<file path="src/rtl/display_scan.sv">
`default_nettype none
// ============================================================================
//  Module   : display_scan
//  Purpose  : Time-multiplexed scan controller for an N-digit common-anode
//             seven-segment display. Holds a shadow copy of the digit words,
//             applies optional leading-zero blanking and drives active-low
//             anode enables with a dead-time at the start of every slot.
//  Revision : 1.0  initial release
// ============================================================================
module display_scan #(
  parameter int NDIGITS  = 8,
  parameter int CLKFREQ  = 100_000_000,
  parameter int SCANFREQ = 1000,
  parameter int DEAD     = 4
) (
  input  logic                       clk,
  input  logic                       rst_n,
  input  logic                       load,
  input  logic [7*NDIGITS-1:0]       d_in,
  input  logic                       lz_en,
  output logic [6:0]                 data,
  output logic [NDIGITS-1:0]         an_n,
  output logic [$clog2(NDIGITS)-1:0] digit
);

  localparam int DIV = CLKFREQ / SCANFREQ;
  localparam int CW  = $clog2(DIV);
  localparam int IW  = $clog2(NDIGITS);

  localparam logic [CW-1:0] C_CNT_MAX  = CW'(DIV - 1);
  localparam logic [IW-1:0] C_LAST_IDX = IW'(NDIGITS - 1);
  localparam logic [6:0]    C_BLANK    = 7'h40;

  logic [CW-1:0]      r_cnt;
  logic [IW-1:0]      r_idx;
  logic [6:0]         r_shadow [NDIGITS];
  logic [NDIGITS-1:0] r_mask;

  logic [6:0]         w_din [NDIGITS];
  logic [NDIGITS-1:0] w_lzb;
  logic               w_run;
  logic               w_dead;
  logic [6:0]         w_eff;

  // Split the flat input bus into per-digit words
  genvar gk;
  generate
    for (gk = 0; gk < NDIGITS; gk++) begin : g_unpack
      assign w_din[gk] = d_in[7*gk +: 7];
    end
  endgenerate

  // Dead-time window: the first DEAD clocks of each slot keep all anodes off
  generate
    if (DEAD == 0) begin : g_no_dead
      assign w_dead = 1'b0;
    end else begin : g_dead
      assign w_dead = (r_cnt < CW'(DEAD));
    end
  endgenerate

  // Leading-zero mask: walk down from the top digit while words are zero or blank
  always_comb begin
    w_run = 1'b1;
    w_lzb = '0;
    for (int k = NDIGITS - 1; k >= 1; k--) begin
      w_run    = w_run & ((w_din[k] == 7'h00) | w_din[k][6]);
      w_lzb[k] = w_run;
    end
  end

  // Word presented for the digit currently being scanned
  assign w_eff = r_mask[r_idx] ? C_BLANK : r_shadow[r_idx];

  // Slot prescaler and digit index
  always_ff @(posedge clk) begin
    if (!rst_n) begin
      r_cnt <= '0;
      r_idx <= '0;
    end else if (r_cnt == C_CNT_MAX) begin
      r_cnt <= '0;
      r_idx <= (r_idx == C_LAST_IDX) ? '0 : r_idx + 1'b1;
    end else begin
      r_cnt <= r_cnt + 1'b1;
    end
  end

  // Shadow words and blank mask, captured on the load strobe
  always_ff @(posedge clk) begin
    if (!rst_n) begin
      for (int k = 0; k < NDIGITS; k++) begin
        r_shadow[k] <= C_BLANK;
      end
      r_mask <= '0;
    end else if (load) begin
      for (int k = 0; k < NDIGITS; k++) begin
        r_shadow[k] <= w_din[k];
      end
      r_mask <= lz_en ? w_lzb : '0;
    end
  end

  // Registered outputs, lagging the prescaler state by one clock
  always_ff @(posedge clk) begin
    if (!rst_n) begin
      data  <= C_BLANK;
      an_n  <= '1;
      digit <= '0;
    end else begin
      data  <= w_eff;
      digit <= r_idx;
      an_n  <= w_dead ? '1 : ~({{(NDIGITS-1){1'b0}}, 1'b1} << r_idx);
    end
  end

endmodule
`default_nettype wire

</file>
<file path="config.mk">
export PLATFORM = ihp-sg13g2
export DESIGN_NAME = display_scan
export DESIGN_NICKNAME = d
export VERILOG_FILES = /design/src/rtl/display_scan.sv
export SDC_FILE = /design/constraint.sdc
export NUM_CORES = 1
export LEC_CHECK = 0
export BUFFER_PORTS_ARGS = -buffer_cell sg13g2_buf_4
export CAP_MARGIN = 0
export CORE_MARGIN = 20
export CORE_UTILIZATION = 40
export DETAILED_ROUTE_END_ITERATION = 12
export PLACE_DENSITY = 0.72
export SYNTH_ARGS = -nofsm -noshare
export SYNTH_HDL_FRONTEND = slang
export SYNTH_SLANG_ARGS = --single-unit
</file>
<file path="constraint.sdc">
create_clock -name clk -period 1.7 [get_ports clk]
set_clock_uncertainty 0.15 [all_clocks]
set_input_delay 0.34 -clock clk [delete_from_list [all_inputs] [get_ports clk]]
set_output_delay 0.34 -clock clk [all_outputs]
set_load 0.1 [all_outputs]
</file>
==> results.json, run 1 <==
{
  "status": "finished, violations left",
  "violations": "fanout limit",
  "cts_tree": "done",
  "design_area_mm2": 0.0115,
  "syn-cell-area_mm2": 0.00891,
  "sequentialPowerShare_pct": 57.0,
  "synth.area.top_cells": "dfrbpq_1, mux2_1, mux4_1, and2_1, nor2_1",
  "ys_types": 33,
  "cts-root-buf": "buf_8",
  "maxSlewHeadroom_pct": 84.9,
  "vias": 3427,
  "grt_pass1_vias": 3803,
  "grt_pass1_wl_mm": 26.2,
  "slowest_stage": "buf_2",
  "synthFlopType": "dfrbpq_1",
  "portBuffers": 77,
  "first_iter_violations": 116,
  "synth_top_area_share_pct": 55.5,
  "synth_top_cell_by_area": "dfrbpq_1",
  "power.leakage_nw": 692,
  "clk_pin_slew_ns": 0.03,
  "die_h_um": 189,
  "grt_max_degree": 17,
  "numClockSinks": 101,
  "grt_util_metal3_pct": 10.6,
  "p_sw_mw": 0.923,
  "seq_area_frac_synth_pct": 55.5,
  "crit_path_start_kind": "flip-flop",
  "total_power_mw": 5.83,
  "n_antenna_cell": 0,
  "synth_most_common_cell": "dfrbpq_1",
  "finalHoldViolations": 0,
  "post-cts-setup-buffer-count": 0,
  "slew_violations": 0,
  "drv_fanout": 1,
  "rsz0062_at_grt": "no",
  "end_kind": "flip-flop",
  "ctsLongestPathBuffers": 2,
  "dp_slack_ns": 0.197,
  "dieArea_mm2": 0.0358,
  "post-route-min-period_ns": 1.42,
  "vdd_drop_max_mv": 7.91,
  "rows": 38,
  "syn_inst": 431,
  "fin_util_pct": 54.0,
  "p_comb_share_pct": 6.4,
  "drive_above_1_share_pct": 16.1,
  "syn_to_final_growth_pct": 29.5,
  "metal4_usage_pct": 0,
  "core-area_mm2": 0.0214,
  "routed_via_density": 5.32,
  "tns_ns": 0,
  "place_area_mm2": 0.0107,
  "insertion_delay_ns": 0.30,
  "hold_class": "in -> reg",
  "worst-setup-path-type": "reg -> reg",
  "p_per_area_mw_per_mm2": 505,
  "cp.required_ns": 1.73,
  "crit_fanout": 8,
  "wl_mm": 16.9,
  "setup_viol": 0,
  "netlist_top_cells_count": "dfrbpq_1, and2_1, mux2_1, nor2_1, nand2_1",
  "p_clk_share_pct": 36.6,
  "intPower_mw": 4.91,
  "htreeDepth": 4,
  "cpPeakStageDelay_ns": 0.22,
  "overflow": 0,
  "grt_util_metal2_pct": 16.1,
  "maxCapViolations": 0,
  "gp_congestion": 0.541,
  "regArea_mm2": 0.00495,
  "cts_made_buffers": 17,
  "start_util_pct": 41.7,
  "metal2_length_mm": 9.20,
  "ys_seq_elements": 101,
  "cts_resized": 0,
  "nWellTaps": 0,
  "timing.final.crit_share_pct": 83.4,
  "multiInputGateArea_mm2": 0.00363,
  "die_w_um": 189,
  "track_usage_pct": 6.53,
  "max_freq_mhz": 706,
  "gr-max-usage-layer": "Metal2",
  "ctsHoldBuffers": 0,
  "drc": 0,
  "finalWorstSetupSlack_ns": 0.283,
  "post_synth.cell_area_avg_um2": 20.7,
  "fill_cells": 1149,
  "antenna_found_initial": 0,
  "cp.arrival_ns": 1.45,
  "cp_cell_sequence": "buf_1 > buf_2 > buf_1 > nand2_1 > nor2_1 > mux2_1",
  "hpwl_mm": 13.8,
  "cp_common_cell": "buf_1",
  "drtAntennaViolNets": 0,
  "yosys_warnings": 1,
  "max_slew.worst_pin.slew_ns": 0.379,
  "route.detailed.wl_per_inst_um": 26.2,
  "io_pins": 78,
  "drtPass1Iterations": 4,
  "worst-path-buf-inv": 3,
  "path_delay_family": "buffers and inverters",
  "metal4_length_um": 162,
  "final_net_count": 695,
  "wl_metal3_mm": 7.54,
  "swShare_pct": 15.8
}
-- through the flow --
| step | instances | hold slack (ns) |
|---|---|---|
| final | 644 | 0.0801 |
| after global routing | 644 | 0.0933 |
| after CTS | 644 | 0.0756 |
| after detailed placement | 616 | 0.132 |
| after global placement | 615 | 0.124 |
| after floorplan | 531 | 0.110 |
-- placed cells by master (no fill, tap or decap) --
master	n
a21o_1	2
a21oi_1	13
a221oi_1	1
a22oi_1	1
and2_1	57
and3_1	3
and4_1	1
and4_2	1
buf_1	31
buf_16	16
buf_2	6
buf_4	77
buf_8	1
dfrbpq_1	101
inv_1	15
mux2_1	49
mux4_1	14
nand2_1	27
nand2_2	1
nand2b_1	13
nand3_1	20
nand3b_1	1
nand4_1	5
nor2_1	33
nor2b_1	10
nor3_1	3
nor4_1	8
nor4_2	2
o21ai_1	7
or2_1	4
or3_1	1
or4_1	1
tiehi	101
xnor2_1	10
xor2_1	8
-- worst reg2reg max path, stage delays in order (launching register included) --
cell and delay, ns:
dfrbpq_1 0.18, buf_1 0.15, buf_2 0.22, buf_1 0.21, nand2_1 0.11, nor2_1 0.09, mux2_1 0.18
-- power groups by stage --
stage	logic (mW)	clock network, mW	registers [mW]
floorplan	0.204	0	3.36
global placement	0.361	0	3.35
detailed placement	0.368	0	3.35
CTS	0.371	2.17	3.32
global route	0.407	2.25	3.33
finish	0.373	2.14	3.32
-- flip-flops by register name (all words and copies together), names as in the netlist --
register  cells
r_shadow     56
r_cnt        17
an_n          8
data          7
r_mask        7
digit         3
r_idx         3
-- routing by layer --
metal / part of all wire [%] / up-vias
Metal1: - / 1893
Metal2: 54 / 1494
Metal3: 45 / 40
Metal4: 0.96 / 0
Metal5: 0 / -
-- logic make-up after synthesis --
logic type,share of synthesized area (%)
AOI/OAI and AO/OA,2.61
xor gates and xnor gates,2.93
other,0.0815
and+or+nand+nor,19.2
buffers and inverters,3.69
DFF,55.5
muxes,16.0
-- path summary, 6_finish.rpt --
path | endpoint | depth (start not counted) | from | slack (ns)
setup / recovery | r_idx[2]$_SDFFE_PN0P_ | 6 | r_idx[1]$_SDFFE_PN0P_ | 0.28
hold / removal | r_shadow[5][6]$_SDFFCE_PN1P_ | 2 | rst_n | 0.08
setup reg to reg | r_idx[2]$_SDFFE_PN0P_ | 6 | r_idx[1]$_SDFFE_PN0P_ | 0.28
hold reg to reg | r_mask[5]$_SDFFE_PN0P_ | 2 | r_mask[5]$_SDFFE_PN0P_ | 0.14
-- final cells by class --
class,instances,share of cell area (%)
inverter,4,0.189
clock inverter,11,0.519
sequential,101,42.9
timing repair buffer,114,12.1
multi-input combinational,296,31.4
tie,101,6.35
clock buffer,17,6.50
No activity file was read; power rests on OpenSTA's default activity.
==> run 2, diff against run 1 <==
Clock period 1.7 ns to 1.36 ns, I/O delays scaled along.
==> run 2 against run 1 <==
Compared with the run above:
- the run still ends with fanout limit unresolved
- count of clock-buffer cells in the layout unchanged
- total power rose by 25%
- combinational power increased by 31%
- maximum frequency up 9.8%
- register-to-register slack worse by 0.21 ns
- critical path depth shrank 1
- via count grew 2.9%
- setup slack worse by 0.21 ns
- sequential share of layout area down 1.3 points
- die area did not move
- cell count increased by 5.0%
- non-clock buffer count rose by 32
- highest routed layer is now Metal5
==> results.json, run 2 (synthesis gave the netlist of run 1 again) <==
{
  "worst-setup-path-type": "reg -> reg",
  "cp-startpoint": "r_cnt[5]$_SDFF_PP0_",
  "crit_fanout": 4,
  "n_antenna_cell": 0,
  "vias": 3526,
  "end_kind": "flip-flop",
  "drtAntennaViolNets": 0,
  "numClockSinks": 101,
  "dieArea_mm2": 0.0358,
  "grt_max_degree": 17,
  "route.detailed.wl_per_inst_um": 24.9,
  "r2r_end": "r_cnt[10]$_SDFF_PP0_",
  "cts_made_buffers": 17,
  "holdPathStages": 3,
  "insertion_delay_ns": 0.29,
  "top_regs": "r_shadow x56, r_cnt x17, an_n x8",
  "crit_path_start_kind": "flip-flop",
  "maxCapViolations": 0,
  "drv_fanout": 1,
  "ctsLongestPathBuffers": 2,
  "gp_congestion": 0.540,
  "die_w_um": 189,
  "drtPass1Iterations": 4,
  "portBuffers": 77,
  "total_power_mw": 7.29,
  "syn_to_final_growth_pct": 33.4,
  "rr_startpoint": "r_cnt[5]$_SDFF_PP0_",
  "timing.hold.ws_ns": 0.0272,
  "stdcell_count": 676,
  "tns_ns": 0,
  "rrSetupSlack_ns": 0.07,
  "finalWorstSetupSlack_ns": 0.0697,
  "p_per_area_mw_per_mm2": 614,
  "largest_register": "r_shadow",
  "setup_viol": 0,
  "violations": "fanout limit",
  "io_pins": 78,
  "drive_above_1_share_pct": 16.7,
  "cts-root-buf": "buf_8",
  "clk_pin_slew_ns": 0.03,
  "status": "finished, violations left",
  "hold_class": "in -> reg",
  "post-route-min-period_ns": 1.29,
  "hpwl_mm": 13.8,
  "slew_violations": 0,
  "htreeDepth": 4,
  "largest_register_ffs": 56,
  "routed_via_density": 5.22,
  "first_iter_violations": 108,
  "cp.required_ns": 1.39,
  "core-area_mm2": 0.0214,
  "nWellTaps": 0,
  "antenna_found_initial": 0,
  "vdd_drop_max_mv": 7.69,
  "max_freq_mhz": 775,
  "die_h_um": 189,
  "finalHoldViolations": 0,
  "crit_end": "r_cnt[10]$_SDFF_PP0_",
  "dp.cells": 644,
  "track_usage_pct": 6.52,
  "overflow": 0,
  "maxSlewHeadroom_pct": 88.7,
  "grt_pass1_vias": 3922,
  "r2r_cells": 5,
  "cp.arrival_ns": 1.32,
  "start_util_pct": 41.7,
  "max_slew.worst_pin.slew_ns": 0.284,
  "grt_pass1_wl_mm": 26.5,
  "power.leakage_nw": 675,
  "drc": 0,
  "dp_slack_ns": -0.0144,
  "wl_mm": 16.8,
  "rsz0062_at_grt": "no",
  "timing.final.crit_share_pct": 94.9,
  "cts_tree": "done",
  "final_net_count": 727,
  "final_cell_mix": "dfrbpq_1, tiehi, buf_4",
  "rows": 38
}
==> run 2: cell types whose count changed in the layout (fill, tap and decap cells not counted) <==
cell           change
buf_8              +6
buf_1             +23
nor2b_1            -1
buf_2              +2
nor2b_2            +1
dlygate4sd3_1      +1
==> run 2: cell type report <==
type                    instances  area [um2]
fillers                      1136        9490
flip-flops and latches        101        4950
multi-input cells             296        3630
repair buffers                146        1740
clock buffers                  17         749
tie cells                     101         733
clock inverters                11        59.9
inverters                       4        21.8
==> run 2: where the power goes <==
group	total, mW	switching (mW)	internal (mW)
Combinational	0.488	0.224	0.263
Clock	2.66	0.875	1.78
Sequential	4.15	0.0463	4.10
Total	7.29	1.15	6.15
==> run 2: per-stage QoR <==
stage	instance area (um2)	utilization, %
floorplan	9640	-
global placement	11000	51.6
detailed placement	11000	51.6
CTS	11900	55.5
global route	11900	55.6
finish	11900	55.6
==> run 2: worst min-delay path by stage <==
stage / start / endpoint / slack (ns)
global route: d_in[6] / r_shadow[0][6]$_SDFFCE_PN1P_ / 0.02
finish: d_in[27] / r_shadow[3][6]$_SDFFCE_PN1P_ / 0.03
CTS: d_in[27] / r_shadow[3][6]$_SDFFCE_PN1P_ / 0.01
global placement: r_mask[3]$_SDFFE_PN0P_ / r_mask[3]$_SDFFE_PN0P_ / 0.12
detailed placement: r_mask[3]$_SDFFE_PN0P_ / r_mask[3]$_SDFFE_PN0P_ / 0.12
floorplan: r_mask[3]$_SDFFE_PN0P_ / r_mask[3]$_SDFFE_PN0P_ / 0.11
==> run 2: timing repair <==
action / CTS / global route
setup buffers: 0 / 3
resized for setup: 0 / 3
hold buffers: 1 / 0
endpoints found under the setup margin: 0 / 9
hold endpoints to repair: 2 / 0
==> run 2: critical path, stage by stage, from the launching register on <==
cell and delay (ns):
dfrbpq_1 0.21, nand4_1 0.19, nor3_1 0.27, and4_1 0.23, xnor2_1 0.09, nor2_1 0.04
==> run 2: layer usage <==
metal / track usage [%] / routed length, um / up-vias / part of all wire, %
Metal1: - / - / 1953 / -
Metal3: 10.6 / 7590 / 35 / 45
Metal5: 0 / 22 / - / 0.13
Metal4: 0 / 284 / 3 / 1.7
Metal2: 16.1 / 8930 / 1535 / 53
==> run 3, diff against run 2 <==
Settings changed: CELL_PAD_IN_SITES_DETAIL_PLACEMENT set to 1, CELL_PAD_IN_SITES_GLOBAL_PLACEMENT set to 2, PLACE_DENSITY 0.72 to 0.93.
==> run 3 against run 2 <==
Compared with the run above:
- non-clock buffer count is 4 lower
- largest cell class unchanged
- sequential share of layout area is 0.22 points higher
- cell count is 0.59% lower
- the flow still finishes with violations (fanout limit)
- critical path depth is 1 higher
- cell area is 0.53% lower
- flip-flop and latch count stayed put
- critical endpoint is now r_idx[2]$_SDFFE_PN0P_
- sequential power hardly changed
- utilization is 0.30 points lower
- register-to-register slack hardly changed
==> results.json, run 3 (synthesis gave the netlist of run 1 again) <==
{
  "crit_fanout": 3,
  "final_net_count": 723,
  "sequentialPowerShare_pct": 56.8,
  "slew_violations": 0,
  "p_per_area_mw_per_mm2": 619,
  "grt_max_degree": 17,
  "cp.required_ns": 1.39,
  "cts_made_buffers": 17,
  "gp_congestion": 0.531,
  "clk_pin_slew_ns": 0.03,
  "drv_fanout": 1,
  "routed_via_density": 5.34,
  "swShare_pct": 15.9,
  "ctsHoldBuffers": 0,
  "htreeDepth": 4,
  "hpwl_mm": 15.1,
  "setup_viol": 0,
  "maxSlewHeadroom_pct": 89.5,
  "antenna_found_initial": 0,
  "insertion_delay_ns": 0.30,
  "power.leakage_nw": 614,
  "vdd_drop_max_mv": 8.58,
  "finalWorstSetupSlack_ns": 0.0565,
  "p_sw_mw": 1.17,
  "largest_register": "r_shadow",
  "n_antenna_cell": 0,
  "track_usage_pct": 7.15,
  "timing.final.crit_share_pct": 95.8,
  "fin_util_pct": 55.3,
  "drive_above_1_share_pct": 17.0,
  "dp_slack_ns": -0.0445,
  "nWellTaps": 0,
  "ctsLongestPathBuffers": 2,
  "max_slew.worst_pin.slew_ns": 0.262,
  "vias": 3588,
  "violations": "fanout limit",
  "p_comb_share_pct": 6.7,
  "numClockSinks": 101,
  "syn_to_final_growth_pct": 32.6,
  "post-route-min-period_ns": 1.30,
  "first_iter_violations": 199,
  "drtPass1Iterations": 4,
  "maxCapViolations": 0,
  "tns_ns": 0,
  "cts_tree": "done",
  "grt_pass1_wl_mm": 28.4,
  "wl_mm": 18.7,
  "cts-root-buf": "buf_8",
  "stdcell_count": 672,
  "top_regs": "r_shadow x56, r_cnt x17, an_n x8",
  "dieArea_mm2": 0.0358,
  "overflow": 0,
  "end_kind": "flip-flop",
  "hold_class": "in -> reg",
  "fill_cells": 1362,
  "drtAntennaViolNets": 0,
  "p_clk_share_pct": 36.5,
  "core-area_mm2": 0.0214,
  "cpPeakStageDelay_ns": 0.20,
  "crit_path_start_kind": "flip-flop",
  "cp.arrival_ns": 1.33,
  "rows": 38,
  "dp.cells": 642,
  "finalHoldViolations": 0,
  "die_w_um": 189,
  "max_freq_mhz": 767,
  "largest_register_ffs": 56,
  "route.detailed.wl_per_inst_um": 27.8,
  "grt_pass1_vias": 3956,
  "io_pins": 78,
  "slowest_stage": "or4_1",
  "final_cell_mix": "dfrbpq_1, tiehi, buf_4",
  "die_h_um": 189,
  "worst-setup-path-type": "reg -> reg",
  "cp_cell_sequence": "or4_1 > nor4_2 > nand3_1 > buf_2 > nor2_1 > mux2_1",
  "status": "finished, violations left",
  "drc": 0,
  "portBuffers": 77,
  "intPower_mw": 6.14,
  "start_util_pct": 41.7
}
==> run 3: changes by cell type in the layout (fill, tap and decap cells not counted) <==
cell | before | now
buf_1 | 54 | 52
buf_8 | 7 | 5
and2_1 | 57 | 56
and2_2 | 0 | 1
buf_2 | 8 | 9
dlygate4sd3_1 | 1 | 0
nor2_1 | 33 | 32
nor2_2 | 0 | 1
==> run 3: routing by layer <==
layer	track usage [%]	vias to the layer above	routed length [um]
Metal5	0	-	0
Metal4	0	0	238
Metal3	11.1	34	8040
Metal2	18.4	1608	10400
Metal1	-	1946	-
==> run 3: power groups by stage <==
stage                     logic [mW]  clock network (mW)  registers (mW)
after floorplan                0.255                   0            4.20
after global placement         0.470                   0            4.18
after detailed placement       0.482                   0            4.19
after CTS                      0.487                2.72            4.15
after global routing           0.535                2.82            4.16
final                          0.491                2.67            4.15
==> run 3: layout make-up <==
type                            instances  area (um2)  share of cell area (%)
Clock buffer                           17         749                    6.34
Clock inverter                         11        59.9                   0.507
Inverter                                4        21.8                   0.184
Multi-Input combinational cell        296        3640                    30.8
Sequential cell                       101        4950                    41.9
Tie cell                              101         733                    6.20
Timing Repair Buffer                  142        1670                    14.1
==> run 3: per-stage QoR <==
stage / cell area [um2] / power [mW] / hold WS, ns
after floorplan: 9640 / 4.46 / 0.110
after global placement: 11000 / 4.65 / 0.122
after detailed placement: 11000 / 4.67 / 0.126
after CTS: 11800 / 7.36 / 0.0158
after global routing: 11800 / 7.52 / 0.0175
final: 11800 / 7.31 / 0.0293
==> run 3: critical path: cells and delay by family, from the launching register on <==
kind	cells	cell delay, ns
mux	1	0.18
flops	1	0.19
simple gates	4	0.55
buf+inv	1	0.11
==> run 3: timing repair <==
action,in CTS,in global routing
resized for setup,0,4
setup endpoints to repair,0,11
endpoints found under the hold margin,0,0
setup buffers,0,2
==> run 3: final timing paths <==
path                                        startpoint                            to  slack (ns)  cells past startpoint
worst max register to register    r_cnt[13]$_SDFF_PP0_         r_idx[2]$_SDFFE_PN0P_        0.06                      6
worst max-delay path              r_cnt[13]$_SDFF_PP0_         r_idx[2]$_SDFFE_PN0P_        0.06                      6
worst min-delay path                           d_in[6]  r_shadow[0][6]$_SDFFCE_PN1P_        0.03                      3
worst min register to register  r_mask[3]$_SDFFE_PN0P_        r_mask[3]$_SDFFE_PN0P_        0.13                      2
